## src/rtl/uart_pkg.sv

```systemverilog
// rtl/uart_pkg.sv - shared UART definitions: parity modes, RX FSM encoding, baud divider helper
package uart_pkg;

    localparam int PAR_NONE = 0;
    localparam int PAR_ODD  = 1;
    localparam int PAR_EVEN = 2;

    typedef enum logic [2:0] {
        ST_IDLE   = 3'd0,
        ST_START  = 3'd1,
        ST_DATA   = 3'd2,
        ST_PARITY = 3'd3,
        ST_STOP   = 3'd4,
        ST_DONE   = 3'd5
    } rx_state_t;

    // Clocks per oversample tick, rounded to nearest.
    function automatic int os_div_calc(input int clock_freq, input int baudrate, input int oversample);
        return (clock_freq + (baudrate * oversample) / 2) / (baudrate * oversample);
    endfunction

endpackage

```

## src/rtl/uart_rx_os_if.sv

```systemverilog
// rtl/uart_rx_os_if.sv - received-character bundle from the UART receiver to command/FIFO logic
interface uart_rx_os_if #(
    parameter int DATA_BITS = 8
);
    logic [DATA_BITS-1:0] data_out;
    logic                 rx_valid;
    logic                 parity_err;
    logic                 frame_err;
    logic                 break_det;

    modport master (output data_out, rx_valid, parity_err, frame_err, break_det);
    modport slave  (input  data_out, rx_valid, parity_err, frame_err, break_det);
endinterface

```

## src/rtl/uart_baud_tick.sv

```systemverilog
// rtl/uart_baud_tick.sv - oversample prescaler: one-clock tick every OS_DIV enabled clocks
module uart_baud_tick #(
    parameter int OS_DIV = 15
) (
    input  logic clock,
    input  logic n_reset,
    input  logic clear,
    input  logic enable,
    output logic tick
);
    localparam int W = $clog2(OS_DIV + 1);
    localparam logic [W-1:0] LAST = W'(OS_DIV - 1);

    logic [W-1:0] cnt;

    always_ff @(posedge clock or negedge n_reset) begin
        if (!n_reset) begin
            cnt <= '0;
        end else if (clear) begin
            cnt <= '0;
        end else if (enable) begin
            cnt <= (cnt == LAST) ? '0 : cnt + W'(1);
        end
    end

    assign tick = enable && !clear && (cnt == LAST);
endmodule

```

## src/rtl/uart_rx_os.sv

```systemverilog
// rtl/uart_rx_os.sv - oversampling UART receiver with 3-sample majority vote,
// configurable frame format and parity/framing/break reporting
module uart_rx_os import uart_pkg::*; #(
    parameter int CLOCK_FREQ = 27000000,
    parameter int BAUDRATE   = 115200,
    parameter int DATA_BITS  = 8,
    parameter int PARITY     = 0,
    parameter int STOP_BITS  = 1,
    parameter int OVERSAMPLE = 16,
    parameter int OS_DIV     = os_div_calc(CLOCK_FREQ, BAUDRATE, OVERSAMPLE)
) (
    input  logic         clock,
    input  logic         n_reset,
    input  logic         rx,
    uart_rx_os_if.master rx_if
);
    localparam int TCW = $clog2(OVERSAMPLE);
    localparam int HCW = $clog2(OS_DIV + 1);
    localparam int BIW = $clog2(DATA_BITS);
    localparam int M   = OVERSAMPLE / 2;
    localparam logic [TCW-1:0] T_S0   = TCW'(M - 1);
    localparam logic [TCW-1:0] T_S1   = TCW'(M);
    localparam logic [TCW-1:0] T_VOTE = TCW'(M + 1);
    localparam logic [TCW-1:0] T_END  = TCW'(OVERSAMPLE - 1);
    localparam logic [BIW-1:0] LAST_BIT = BIW'(DATA_BITS - 1);
    localparam logic [HCW-1:0] ARM_CNT  = HCW'(OS_DIV);

    if (DATA_BITS < 5 || DATA_BITS > 9) begin : g_bad_data_bits
        $error("uart_rx_os: DATA_BITS must be 5..9");
    end
    if (PARITY < 0 || PARITY > 2) begin : g_bad_parity
        $error("uart_rx_os: PARITY must be 0, 1 or 2");
    end
    if (STOP_BITS != 1 && STOP_BITS != 2) begin : g_bad_stop_bits
        $error("uart_rx_os: STOP_BITS must be 1 or 2");
    end
    if (OVERSAMPLE != 8 && OVERSAMPLE != 16) begin : g_bad_oversample
        $error("uart_rx_os: OVERSAMPLE must be 8 or 16");
    end
    if (OS_DIV < 1) begin : g_bad_os_div
        $error("uart_rx_os: OS_DIV must be >= 1");
    end

    rx_state_t            state, next_state;
    logic                 rx_meta, rx_s;
    logic [HCW-1:0]       hi_cnt;
    logic                 armed, start_cond;
    logic                 presc_clear, presc_en, tick;
    logic [TCW-1:0]       tick_cnt;
    logic                 samp0, samp1, vote_bit, vote_now, end_bit;
    logic [DATA_BITS-1:0] shift;
    logic [BIW-1:0]       bit_idx;
    logic                 stop_idx, last_stop, load_out;
    logic                 par_c, frm_c, brk_c, par_bad;

    always_ff @(posedge clock or negedge n_reset) begin
        if (!n_reset) begin
            rx_meta <= 1'b1;
            rx_s    <= 1'b1;
        end else begin
            rx_meta <= rx;
            rx_s    <= rx_meta;
        end
    end

    // Counts consecutive high clocks on rx_s; a start edge is only accepted
    // once the line has idled high for a full tick, so a held break cannot re-trigger.
    always_ff @(posedge clock or negedge n_reset) begin
        if (!n_reset) begin
            hi_cnt <= '0;
        end else if (!rx_s) begin
            hi_cnt <= '0;
        end else if (!armed) begin
            hi_cnt <= hi_cnt + HCW'(1);
        end
    end

    assign armed      = (hi_cnt == ARM_CNT);
    assign start_cond = armed && !rx_s;

    uart_baud_tick #(.OS_DIV(OS_DIV)) u_baud_tick (
        .clock   (clock),
        .n_reset (n_reset),
        .clear   (presc_clear),
        .enable  (presc_en),
        .tick    (tick)
    );

    always_ff @(posedge clock or negedge n_reset) begin
        if (!n_reset) begin
            tick_cnt <= '0;
        end else if (presc_clear) begin
            tick_cnt <= '0;
        end else if (tick) begin
            tick_cnt <= tick_cnt + TCW'(1);
        end
    end

    assign vote_now  = tick && (tick_cnt == T_VOTE);
    assign end_bit   = tick && (tick_cnt == T_END);
    assign vote_bit  = (samp0 & samp1) | (samp0 & rx_s) | (samp1 & rx_s);
    assign last_stop = (STOP_BITS == 1) || stop_idx;
    assign par_bad   = (PARITY == PAR_ODD) ? ~((^shift) ^ vote_bit) : ((^shift) ^ vote_bit);

    always_ff @(posedge clock or negedge n_reset) begin
        if (!n_reset) begin
            state <= ST_IDLE;
        end else begin
            state <= next_state;
        end
    end

    always_comb begin
        next_state = state;
        case (state)
            ST_IDLE: begin
                if (start_cond) next_state = ST_START;
            end
            ST_START: begin
                if (vote_now && vote_bit) next_state = ST_IDLE;
                else if (end_bit)         next_state = ST_DATA;
            end
            ST_DATA: begin
                if (end_bit && bit_idx == LAST_BIT)
                    next_state = (PARITY == PAR_NONE) ? ST_STOP : ST_PARITY;
            end
            ST_PARITY: begin
                if (end_bit) next_state = ST_STOP;
            end
            ST_STOP: begin
                if (vote_now && last_stop) next_state = ST_DONE;
            end
            ST_DONE: begin
                next_state = start_cond ? ST_START : ST_IDLE;
            end
            default: next_state = ST_IDLE;
        endcase
    end

    always_comb begin
        presc_clear = (state == ST_IDLE) || (state == ST_DONE);
        presc_en    = !presc_clear;
        load_out    = (state == ST_STOP) && vote_now && last_stop;
    end

    // Outputs load on the final stop vote so they are valid alongside rx_valid in DONE.
    always_ff @(posedge clock or negedge n_reset) begin
        if (!n_reset) begin
            samp0            <= 1'b1;
            samp1            <= 1'b1;
            shift            <= '0;
            bit_idx          <= '0;
            stop_idx         <= 1'b0;
            par_c            <= 1'b0;
            frm_c            <= 1'b0;
            brk_c            <= 1'b0;
            rx_if.data_out   <= '0;
            rx_if.rx_valid   <= 1'b0;
            rx_if.parity_err <= 1'b0;
            rx_if.frame_err  <= 1'b0;
            rx_if.break_det  <= 1'b0;
        end else begin
            rx_if.rx_valid <= load_out;
            if (tick && tick_cnt == T_S0) samp0 <= rx_s;
            if (tick && tick_cnt == T_S1) samp1 <= rx_s;
            case (state)
                ST_START: begin
                    bit_idx  <= '0;
                    stop_idx <= 1'b0;
                    par_c    <= 1'b0;
                    frm_c    <= 1'b0;
                    brk_c    <= 1'b1;
                end
                ST_DATA: begin
                    if (vote_now) begin
                        shift <= {vote_bit, shift[DATA_BITS-1:1]};
                        if (vote_bit) brk_c <= 1'b0;
                    end
                    if (end_bit && bit_idx != LAST_BIT) bit_idx <= bit_idx + BIW'(1);
                end
                ST_PARITY: begin
                    if (vote_now) begin
                        par_c <= par_bad;
                        if (vote_bit) brk_c <= 1'b0;
                    end
                end
                ST_STOP: begin
                    if (vote_now && !vote_bit) frm_c <= 1'b1;
                    if (vote_now && vote_bit && !stop_idx) brk_c <= 1'b0;
                    if (end_bit) stop_idx <= 1'b1;
                end
                default: ;
            endcase
            if (load_out) begin
                rx_if.data_out   <= shift;
                rx_if.parity_err <= par_c;
                rx_if.frame_err  <= frm_c | ~vote_bit;
                rx_if.break_det  <= brk_c & (stop_idx | ~vote_bit);
            end
        end
    end
endmodule
```

## src/flat_wrapper.sv

```systemverilog
// flat-port wrapper written by rule: the top's interface ports become plain ports
module uart_rx_os_flat import uart_pkg::*;
#(
    parameter int CLOCK_FREQ = 27000000,
    parameter int BAUDRATE   = 115200,
    parameter int DATA_BITS  = 8,
    parameter int PARITY     = 0,
    parameter int STOP_BITS  = 1,
    parameter int OVERSAMPLE = 16,
    parameter int OS_DIV     = os_div_calc(CLOCK_FREQ, BAUDRATE, OVERSAMPLE)
)
  (clock, n_reset, rx, rx_if_data_out, rx_if_rx_valid, rx_if_parity_err, rx_if_frame_err, rx_if_break_det);
  uart_rx_os_if #(.DATA_BITS(DATA_BITS)) rx_if_i ();
  input  logic clock;
  input  logic n_reset;
  input  logic rx;
  output wire logic [$bits(rx_if_i.data_out)-1:0] rx_if_data_out;
  output wire logic [$bits(rx_if_i.rx_valid)-1:0] rx_if_rx_valid;
  output wire logic [$bits(rx_if_i.parity_err)-1:0] rx_if_parity_err;
  output wire logic [$bits(rx_if_i.frame_err)-1:0] rx_if_frame_err;
  output wire logic [$bits(rx_if_i.break_det)-1:0] rx_if_break_det;
  assign rx_if_data_out = rx_if_i.data_out;
  assign rx_if_rx_valid = rx_if_i.rx_valid;
  assign rx_if_parity_err = rx_if_i.parity_err;
  assign rx_if_frame_err = rx_if_i.frame_err;
  assign rx_if_break_det = rx_if_i.break_det;
  uart_rx_os #(.CLOCK_FREQ(CLOCK_FREQ), .BAUDRATE(BAUDRATE), .DATA_BITS(DATA_BITS), .PARITY(PARITY), .STOP_BITS(STOP_BITS), .OVERSAMPLE(OVERSAMPLE), .OS_DIV(OS_DIV)) u_core (.clock(clock), .n_reset(n_reset), .rx(rx), .rx_if(rx_if_i));
endmodule
```

## config.mk

```make
export PLATFORM = ihp-sg13g2
export DESIGN_NAME = uart_rx_os_flat
export DESIGN_NICKNAME = d
export VERILOG_FILES = /design/src/rtl/uart_pkg.sv /design/src/rtl/uart_rx_os_if.sv /design/src/rtl/uart_baud_tick.sv /design/src/rtl/uart_rx_os.sv /design/src/flat_wrapper.sv
export SDC_FILE = /design/constraint.sdc
export NUM_CORES = 1
export LEC_CHECK = 0
export BUFFER_PORTS_ARGS = -buffer_cell sg13g2_buf_1
export CAP_MARGIN = 20
export CORE_MARGIN = 20
export CORE_UTILIZATION = 38
export CTS_BUF_LIST = sg13g2_buf_8
export CTS_CLUSTER_DIAMETER = 30
export DETAILED_ROUTE_END_ITERATION = 6
export MAX_ROUTING_LAYER = Metal4
export SLEW_MARGIN = 30
export SYNTH_ARGS = -nofsm -noshare
export SYNTH_HDL_FRONTEND = slang
export SYNTH_SLANG_ARGS = --single-unit
```

## constraint.sdc

```tcl
create_clock -name clock -period 1.6 [get_ports clock]
set_input_delay 0.32 -clock clock [delete_from_list [all_inputs] [get_ports clock]]
set_output_delay 0.32 -clock clock [all_outputs]
set_load 0.005 [all_outputs]
```

==> impl_metrics.ini, run 1 <==
[logic_synthesis]
synth_area_leaders = dfrbpq_1, mux2_1, xnor2_1
ys_ff_latch = 46
yosysTopAreaCell = dfrbpq_1
synth.distinct_cells = 28
yosys_warnings = 1
synth_cells = 211
synth_top_area_frac = 0.5635
syn-num-nets = 214
synth.avg_cell_area_um2 = 18.95
synth_area_um2 = 3999
seq_area_frac_synth = 0.5635

[power_and_ir_drop]
leakage_nw = 373.4
p_seq_frac = 0.610
powerDensity_nw_per_um2 = 626.9
peakVddDrop_mv = 4.933
p_clk_frac = 0.251
pwr-share-comb = 0.140
p_sw_frac = 0.1977
intPower_mw = 2.223
power_switching_mw = 0.5477

[critical_path]
cp_max_fo = 8
setup.worst_path.start_class = flip-flop
path_class = reg2reg
crit_arrival_ns = 1.39
critPathCaptureType = flip-flop
cp.required_ns = 1.66

[floorplan]
coreArea_um2 = 10050
die_x_um = 142.6
fp-row-count = 26
fp.dieH_um = 142.6
ios = 15
dieArea_um2 = 20330
tap_cells = 0
initial_utilization = 0.3980

[clock_network]
cts_buffer_depth = 2
cts_max_level = 3
root_buffer = buf_8
cts_tree = built
cts.repair.resized = 0
clk-insertion-delay-late_ns = 0.17
numCtsBuffers = 9
numClockSinks = 46
path_clk_slew_ns = 0.03
cts_setup_buffers = 0
hold_buffers = 0

[drt]
drc = 0
final_antenna_net_count = 0
post_drt_via_cell_ratio = 6.076
routed_wirelength_um = 5636
drt_iter0_drc = 46
first_pass_iters = 4
vias = 1519
post_drt_wl_per_cell_um = 22.54

[placed_design]
gp_congestion = 0.5640
port_buffers = 14
dp.final_hpwl_um = 4353
dp.cells = 239
dp_worst_setup_slack_ns = 0.2738
place_area_um2 = 4197

[worst_hold_path]
hp-class = reg2reg

[sta]
report.final.slew_viol_count = 0
finalSetupTns_ns = 0
fmax_ghz = 0.7513
fin_worst_skew_ns = 0.003774
hold_viol_final = 0
fin_ws_ns = 0.2689
setup_viol = 0
worst_slew_pin_slew_ns = 0.2921
maxSlewHeadroom = 0.8835
fin_crit_sh = 0.8319
fin_hold_ws_ns = 0.1916
drv_fanout = 0
rsz0062_at_grt = false
min_period_ns = 1.331

[flow_run]
cap_violations = 0

[layout]
drive_above_1_share = 0.06000
fin_area_um2 = 4420
area_growth_syn_to_layout_pct = 10.53
fillers = 607
num-nets-final = 253
antenna_cells = 0
final_cells = 250

[grt]
grt.overflow.total = 0
grt_pass1_wl_um = 9482
antenna_found_initial = 0
grt_pass1_vias = 1655
grt_max_degree = 9
grtUsageTotal = 0.05816

[run_status]
status = completed
==> kinds of logic (layout without fill, tap and decap cells) <==
kind of cell | count (synthesis) | in the layout | share of synthesized area
buffers and inverters | 17 | 56 | 0.03312
AND/OR/NAND/NOR | 86 | 86 | 0.1919
AO/OA/AOI/OAI | 27 | 27 | 0.06623
multiplexers | 20 | 20 | 0.09074
XOR/XNOR | 15 | 15 | 0.05445
flip-flops | 46 | 46 | 0.5635
==> layer usage <==
metal	share of wire	wire length, um	track usage	vias up
Metal5	0	0	-	-
Metal4	0.013	75	0	0
Metal3	0.42	2384	0.06696	15
Metal2	0.56	3176	0.1047	664
Metal1	-	-	-	840
==> worst max-delay path, stage by stage (launching register included) <==
cell	delay (ns)
dfrbpq_1	0.21
nand2b_2	0.14
nor4_2	0.29
nand3_1	0.19
buf_1	0.22
mux2_1	0.17
==> synthesized netlist by cell type, drive strengths merged <==
| library cell | instances |
|---|---|
| a21o | 2 |
| a21oi | 9 |
| a221oi | 2 |
| a22oi | 1 |
| and2 | 6 |
| and3 | 2 |
| buf | 8 |
| dfrbpq | 46 |
| inv | 9 |
| mux2 | 20 |
| nand2 | 18 |
| nand2b | 9 |
| nand3 | 9 |
| nand3b | 2 |
| nand4 | 9 |
| nor2 | 18 |
| nor2b | 3 |
| nor3 | 8 |
| nor4 | 1 |
| o21ai | 13 |
| or2 | 1 |
| xnor2 | 10 |
| xor2 | 5 |
==> layout by cell type, fill, tap and decap left out, types with 9 or more instances in the layout <==
| cell | instances |
|---|---|
| nand2_1 | 17 |
| nor2_1 | 18 |
| inv_1 | 11 |
| a21oi_1 | 9 |
| buf_8 | 10 |
| dfrbpq_1 | 46 |
| mux2_1 | 20 |
| buf_1 | 33 |
| xnor2_1 | 10 |
| nand3_1 | 9 |
| nand4_1 | 9 |
| o21ai_1 | 13 |
==> sequential cells by signal, indices dropped and copies added (netlist names), 3 cells and up <==
name / cells
u_core.tick_cnt: 4
u_core.bit_idx: 3
u_core.shift: 8
u_core.state: 3
u_core.rx_if.data_out: 8
u_core.hi_cnt: 4
u_core.u_baud_tick.cnt: 4
==> final timing paths <==
check / startpoint / slack [ns] / endpoint / depth (start not counted)
worst max-delay path: u_core.u_baud_tick.cnt[0] / 0.27 / u_core.rx_if.data_out[1] / 5
worst min-delay path: u_core.rx_meta / 0.19 / u_core.rx_s / 0
worst max register to register: u_core.u_baud_tick.cnt[0] / 0.27 / u_core.rx_if.data_out[1] / 5
worst min register to register: u_core.rx_meta / 0.19 / u_core.rx_s / 0
max in group asynchronous: n_reset / 0.82 / u_core.stop_idx / 3
min in group asynchronous: n_reset / 0.49 / u_core.shift[3] / 1
==> power groups by stage <==
stage / logic (mW) / clock network, mW / registers (mW)
finish: 0.387 / 0.695 / 1.69
global route: 0.429 / 0.751 / 1.69
CTS: 0.388 / 0.711 / 1.69
detailed placement: 0.385 / 0 / 1.70
global placement: 0.384 / 0 / 1.70
floorplan: 0.281 / 0 / 1.70
==> area by class of cell <==
| cell class | instances | area (um2) | share of cell area |
|---|---|---|---|
| Clock buffer | 9 | 212.3 | 0.04803 |
| Multi-Input combinational cell | 148 | 1613 | 0.3649 |
| Clock inverter | 2 | 10.89 | 0.002463 |
| Sequential cell | 46 | 2253 | 0.5099 |
| Inverter | 9 | 48.99 | 0.01108 |
| Timing Repair Buffer | 36 | 281.2 | 0.06363 |
==> metrics by stage <==
| step | power [mW] | utilization |
|---|---|---|
| floorplan | 1.978 | - |
| global placement | 2.084 | 0.4177 |
| detailed placement | 2.089 | 0.4177 |
| CTS | 2.788 | 0.4399 |
| global route | 2.874 | 0.4399 |
| finish | 2.771 | 0.4399 |
Power figures use the tool's default switching activity.
==> run 2: changes to the inputs <==
--- a/config.mk
+++ b/config.mk
@@ -5,6 +5,7 @@
 export SDC_FILE = /design/constraint.sdc
 export NUM_CORES = 1
 export LEC_CHECK = 0
+export ABC_AREA = 1
 export BUFFER_PORTS_ARGS = -buffer_cell sg13g2_buf_1
 export CAP_MARGIN = 20
 export CORE_MARGIN = 20
==> constraint.sdc (replaced) <==
create_clock -name clock -period 1.2 [get_ports clock]
set_input_delay 0.24 -clock clock [delete_from_list [all_inputs] [get_ports clock]]
set_output_delay 0.24 -clock clock [all_outputs]
set_load 0.005 [all_outputs]
==> run 2 against run 1 <==
Final cell count up 19%. Sequential share of layout area is 2.1 points lower. Clock power grew 34%. Critical endpoint is now u_core.rx_if.data_out[6].
==> impl_metrics.ini, run 2 <==
[layout]
layout_common_cells = dfrbpq_1, buf_1, inv_1, nand2_1, o21ai_1
antenna_cells = 0
final_cells = 297
final_common_cell = dfrbpq_1
fin_area_um2 = 4630
area_growth_syn_to_layout_pct = 19.48
utilization = 0.4674
num-nets-final = 300
drive_above_1_share = 0.1919
top_regs = u_core.rx_if.data_out (8), u_core.shift (8)

[critical_path]
cp.required_ns = 1.25
max_stage_delay_ns = 0.19
setup.worst_path.start_class = flip-flop
critPathCaptureType = flip-flop
crit_arrival_ns = 1.24
worstRegToRegCells = 11
cp_max_fo = 7
rrSetupSlack_ns = 0.01
regToRegEndpoint = u_core.rx_if.data_out[6]
reg2reg_from = u_core.u_baud_tick.cnt[2]
crit_chain = nand2_2, nand2b_2, inv_2, nand2_2, nor3_2, nand2_2, nor2_2, buf_8, buf_16, nor2_2, a21oi_2
critPathBufInv = 3
cpMostUsedCell = nand2_2
cpMaxStageDelayCell = dfrbpq_2
path_class = reg2reg
cp_top_family = simple AND/OR/NAND/NOR gates

[floorplan]
dieArea_um2 = 19880
fp-row-count = 26
die_x_um = 141.0
coreArea_um2 = 9907
ios = 15
fp.dieH_um = 141.0
tap_cells = 0
initial_utilization = 0.3912

[clock_network]
cts_buffer_depth = 2
path_clk_slew_ns = 0.03
numClockSinks = 46
root_buffer = buf_8
clk-insertion-delay-late_ns = 0.17
numCtsBuffers = 9
cts_tree = built
hold_buffers = 0
cts_max_level = 3

[drt]
drt_iter0_drc = 54
routed_wirelength_um = 5829
metal3_length_um = 2449
first_pass_iters = 4
vias = 1632
drt-metal2-wl_um = 3297
final_antenna_net_count = 0
drc = 0
routed-wl-metal4_um = 83
post_drt_via_cell_ratio = 5.495
post_drt_wl_per_cell_um = 19.63

[sta]
worst_slew_pin_slew_ns = 0.1955
setup_viol = 0
maxSlewHeadroom = 0.9220
finalSetupTns_ns = 0
fin_ws_ns = 0.01162
fmax_ghz = 0.8415
drv_fanout = 0
rsz0062_at_grt = true
min_period_ns = 1.188
hold_viol_final = 0
report.final.slew_viol_count = 0
fin_worst_skew_ns = 0.003896
fin_crit_sh = 0.9903

[logic_synthesis]
synthTopCellsByCount = dfrbpq_1, nand2_1, inv_1, o21ai_1
synth_most_common_cell = dfrbpq_1
ys.flop_type = dfrbpq_1
synth_area_leaders = dfrbpq_1, nand2_1, o21ai_1
synth_top_area_frac = 0.5815
synth.avg_cell_area_um2 = 16.08
synth_area_um2 = 3876
seq_area_frac_synth = 0.5815
syn-num-nets = 244
yosysTopAreaCell = dfrbpq_1
synth.distinct_cells = 24
yosys_warnings = 1
ys_ff_latch = 46
synth_cells = 241

[grt]
antenna_found_initial = 0
grtUsageTotal = 0.05916
grt.overflow.total = 0
grt_pass1_vias = 1719
grt_max_degree = 9
grt_pass1_wl_um = 9489

[placed_design]
dp.cells = 276
place_area_um2 = 4169
dp.final_hpwl_um = 4309
port_buffers = 14
gp_congestion = 0.5532
dp_worst_setup_slack_ns = 0.01227

[worst_hold_path]
holdPathStages = 2
hp-class = in2reg
whs_endpoint = u_core.rx_meta
hp-start = rx

[power_and_ir_drop]
powerDensity_nw_per_um2 = 869.5
peakVddDrop_mv = 8.044
leakage_nw = 353.7

[flow_run]
cap_violations = 0

[run_status]
status = completed
## run 2: worst max-delay path by stage
| stage | to | start | slack, ns | cells past startpoint |
|---|---|---|---|---|
| after CTS | u_core.rx_if.data_out[1] | u_core.u_baud_tick.cnt[1] | 0.004 | 11 |
| final | u_core.rx_if.data_out[6] | u_core.u_baud_tick.cnt[2] | 0.01 | 11 |
| after global placement | u_core.state[0] | u_core.u_baud_tick.cnt[1] | 0.01 | 10 |
| after floorplan | u_core.rx_if.data_out[0] | u_core.state[1] | 0.07 | 10 |
| after detailed placement | u_core.rx_if.data_out[1] | u_core.u_baud_tick.cnt[1] | 0.01 | 11 |
| after global routing | u_core.rx_if.data_out[3] | u_core.u_baud_tick.cnt[2] | -0.07 | 11 |
## run 2: cells by family (layout without fill, tap and decap cells)
| group | Yosys count | after routing | synth area share |
|---|---|---|---|
| AND/OR/NAND/NOR | 93 | 93 | 0.1966 |
| buffers and inverters | 45 | 101 | 0.07116 |
| XOR/XNOR | 8 | 8 | 0.02996 |
| multiplexers | 2 | 2 | 0.009363 |
| AO/OA/AOI/OAI | 47 | 47 | 0.1114 |
| flip-flops | 46 | 46 | 0.5815 |
## run 2: layout make-up
cell class | count | area, um2
Clock buffer | 9 | 212.3
Multi-Input combinational cell | 150 | 1415
Timing Repair Buffer | 48 | 484.4
Clock inverter | 2 | 10.89
Inverter | 42 | 243.1
Sequential cell | 46 | 2264
Fill cell | 595 | 5276
## run 2: metal layers
metal	vias to the layer above	track usage	share of wire
Metal4	0	0	0.014
Metal3	12	0.06550	0.42
Metal5	-	-	0
Metal2	709	0.1099	0.57
Metal1	911	-	-
## run 2: timing repair
item                                    CTS  global route
pin swaps                                 0            12
setup buffers                             1             9
resized for setup                         1            31
endpoints found under the setup margin    1            26
## run 2: metrics by stage
| stage | hold WS, ns | power [mW] |
|---|---|---|
| 5_1_grt | 0.1668 | 4.220 |
| 6_report | 0.1743 | 4.026 |
| 3_5_place_dp | 0.1842 | 2.988 |
| 4_1_cts | 0.1690 | 3.930 |
| 2_1_floorplan | 0.1836 | 2.822 |
| 3_3_place_gp | 0.1856 | 2.978 |
## run 2: report_power, final
| part | total [mW] | switching (mW) | internal [mW] |
|---|---|---|---|
| Clock | 0.930 | 0.374 | 0.556 |
| Combinational | 0.713 | 0.432 | 0.281 |
| Sequential | 2.38 | 0.0733 | 2.31 |
==> run 3: changes to the inputs <==
--- a/config.mk
+++ b/config.mk
@@ -13,6 +13,7 @@
 export CTS_BUF_LIST = sg13g2_buf_8
 export CTS_CLUSTER_DIAMETER = 30
 export DETAILED_ROUTE_END_ITERATION = 6
+export GPL_TIMING_DRIVEN = 0
 export MAX_ROUTING_LAYER = Metal4
 export SLEW_MARGIN = 30
 export SYNTH_ARGS = -nofsm -noshare
==> run 3 against run 2 <==
The run now ends with negative setup slack unresolved. Count of clock-buffer cells in the layout is the same. Final cell count shrank 1.0%. Via count grew 0.80%. Hold slack is essentially flat. Critical path type unchanged. Highest routed layer unchanged. Largest power group unchanged. Maximum frequency shrank 1.5%. Utilization grew 0.22 points. Total power shrank 0.58%. Flip-flop and latch count is the same. Largest cell class unchanged. Routed wire length grew 4.3%. Setup slack lost 0.018 ns. Critical endpoint is now u_core.state[0]. Clock skew shrank 0.0017 ns.
==> impl_metrics.ini, run 3 (synthesis results as in run 2) <==
[critical_path]
max_stage_delay_ns = 0.21
cp-startpoint = u_core.state[1]
cp.required_ns = 1.25
regToRegEndpoint = u_core.state[0]
worstRegToRegCells = 12
worst-path-stages = 12
cpMostUsedCell = nand2_2
cp_top_family = simple AND/OR/NAND/NOR gates
path_class = reg2reg
reg2reg_from = u_core.state[1]
critPathBufInv = 2
cp_max_fo = 6
critPathCaptureType = flip-flop
rrSetupSlack_ns = -0.007
endpoint = u_core.state[0]
cpMaxStageDelayCell = dfrbpq_2
crit_arrival_ns = 1.26
setup.worst_path.start_class = flip-flop
crit_chain = nor2_2, nand2_2, nand2_2, inv_2, nand2_2, nor3_2, nand2_2, buf_2, a21oi_2, nand2_2, nand2_1, nand2_1

[sta]
fin_crit_sh = 1.006
fin_hold_ws_ns = 0.1748
hold_viol_final = 0
maxSlewHeadroom = 0.8960
setup_viol = 2
min_period_ns = 1.207
rsz0062_at_grt = true
fmax_ghz = 0.8287
report.final.slew_viol_count = 0
drv_fanout = 0
fin_worst_skew_ns = 0.002161
worst_slew_pin_slew_ns = 0.2609
fin_ws_ns = -0.006757

[clock_network]
cts_max_level = 3
numCtsBuffers = 9
cts_tree = built
root_buffer = buf_8
path_clk_slew_ns = 0.03
clk-insertion-delay-late_ns = 0.17
cts_buffer_depth = 2
numClockSinks = 46

[drt]
drt_iter0_drc = 87
first_pass_iters = 5
post_drt_wl_per_cell_um = 20.67
post_drt_via_cell_ratio = 5.595
final_antenna_net_count = 0
vias = 1645
drc = 0
routed_wirelength_um = 6078

[floorplan]
initial_utilization = 0.3912
tap_cells = 0
fp-row-count = 26
fp.dieH_um = 141.0
dieArea_um2 = 19880
die_x_um = 141.0
ios = 15
coreArea_um2 = 9907

[run_status]
violations = negative setup slack
status = finished with violations

[layout]
top_regs = u_core.rx_if.data_out (8), u_core.shift (8)
num-nets-final = 297
drive_above_1_share = 0.2041
fin_area_um2 = 4652
antenna_cells = 0
layout_common_cells = dfrbpq_1, nand2_1, inv_1, buf_1, o21ai_1
final_common_cell = dfrbpq_1
area_growth_syn_to_layout_pct = 20.04

[grt]
busiest_layer = Metal2
grt_pass1_wl_um = 9619
grtUsageTotal = 0.06009
antenna_found_initial = 0
grt_max_degree = 9
metal4_usage = 0
use_metal3 = 0.06568
grt_pass1_vias = 1719
grt.overflow.total = 0
grtUsagemetal2 = 0.1128

[power_and_ir_drop]
powerDensity_nw_per_um2 = 860.4
p_seq_frac = 0.595
peakVddDrop_mv = 6.881
power_mw = 4.003
p_sw_frac = 0.2224
intPower_mw = 3.112
leakage_nw = 357.9
power_switching_mw = 0.8903
pwr-share-comb = 0.172
p_clk_frac = 0.233

[placed_design]
port_buffers = 14
gp_congestion = 0.5532
place_area_um2 = 4057
dp_worst_setup_slack_ns = -0.2941
dp.final_hpwl_um = 4232

[flow_run]
cap_violations = 0

[worst_hold_path]
hp-class = in2reg
## run 3: cell count changes in the layout (fill, tap and decap cells not counted), sizes merged
cell	previous run	this run
buf	57	54
## run 3: repair_timing
action,in CTS,in global routing
resized for setup,17,27
setup endpoints to repair,27,29
pin swaps,6,13
endpoints found under the hold margin,0,0
hold buffers,0,0
setup buffers,11,6
## run 3: worst min path at each step
stage,from,endpoint,slack [ns],depth (start not counted)
5_1_grt,rx,u_core.rx_meta,0.17,2
2_1_floorplan,u_core.rx_meta,u_core.rx_s,0.18,0
6_report,rx,u_core.rx_meta,0.17,2
3_5_place_dp,u_core.rx_meta,u_core.rx_s,0.18,0
4_1_cts,rx,u_core.rx_meta,0.17,2
3_3_place_gp,u_core.rx_meta,u_core.rx_s,0.19,0
## run 3: layout make-up
class	count	area, um2
buffer	3	56.25
sequential	46	2261
clock inverter	2	10.89
fill	563	5255
clock buffer	9	212.3
timing repair buffer	42	433.6
multi-input combinational	150	1439
inverter	42	239.5
## run 3: metrics by stage
stage,instances,setup TNS (ns),utilization
floorplan,241,0,-
global placement,255,-21.30,0.4015
detailed placement,266,-4.411,0.4095
CTS,288,0,0.4493
global route,294,-1.160,0.4696
finish,294,-0.01018,0.4696
## run 3: routing by layer
metal	routed length (um)	vias up
Metal3	2588	25
Metal2	3370	721
Metal1	-	899
Metal4	119	0
Metal5	0	-
## run 3: power groups by stage
| stage | logic [mW] | clock network [mW] | registers (mW) |
|---|---|---|---|
| 2_1_floorplan | 0.444 | 0 | 2.38 |
| 3_3_place_gp | 0.549 | 0 | 2.40 |
| 3_5_place_dp | 0.562 | 0 | 2.40 |
| 4_1_cts | 0.620 | 0.964 | 2.38 |
| 5_1_grt | 0.769 | 1.00 | 2.39 |
| 6_report | 0.689 | 0.931 | 2.38 |
## run 3: worst reg2reg max path, stage by stage (launching register included)
cell and delay, ns:
dfrbpq_2 0.21, nor2_2 0.06, nand2_2 0.04, nand2_2 0.07
inv_2 0.05, nand2_2 0.06, nor3_2 0.10, nand2_2 0.10
buf_2 0.11, a21oi_2 0.13, nand2_2 0.08, nand2_1 0.04
nand2_1 0.04
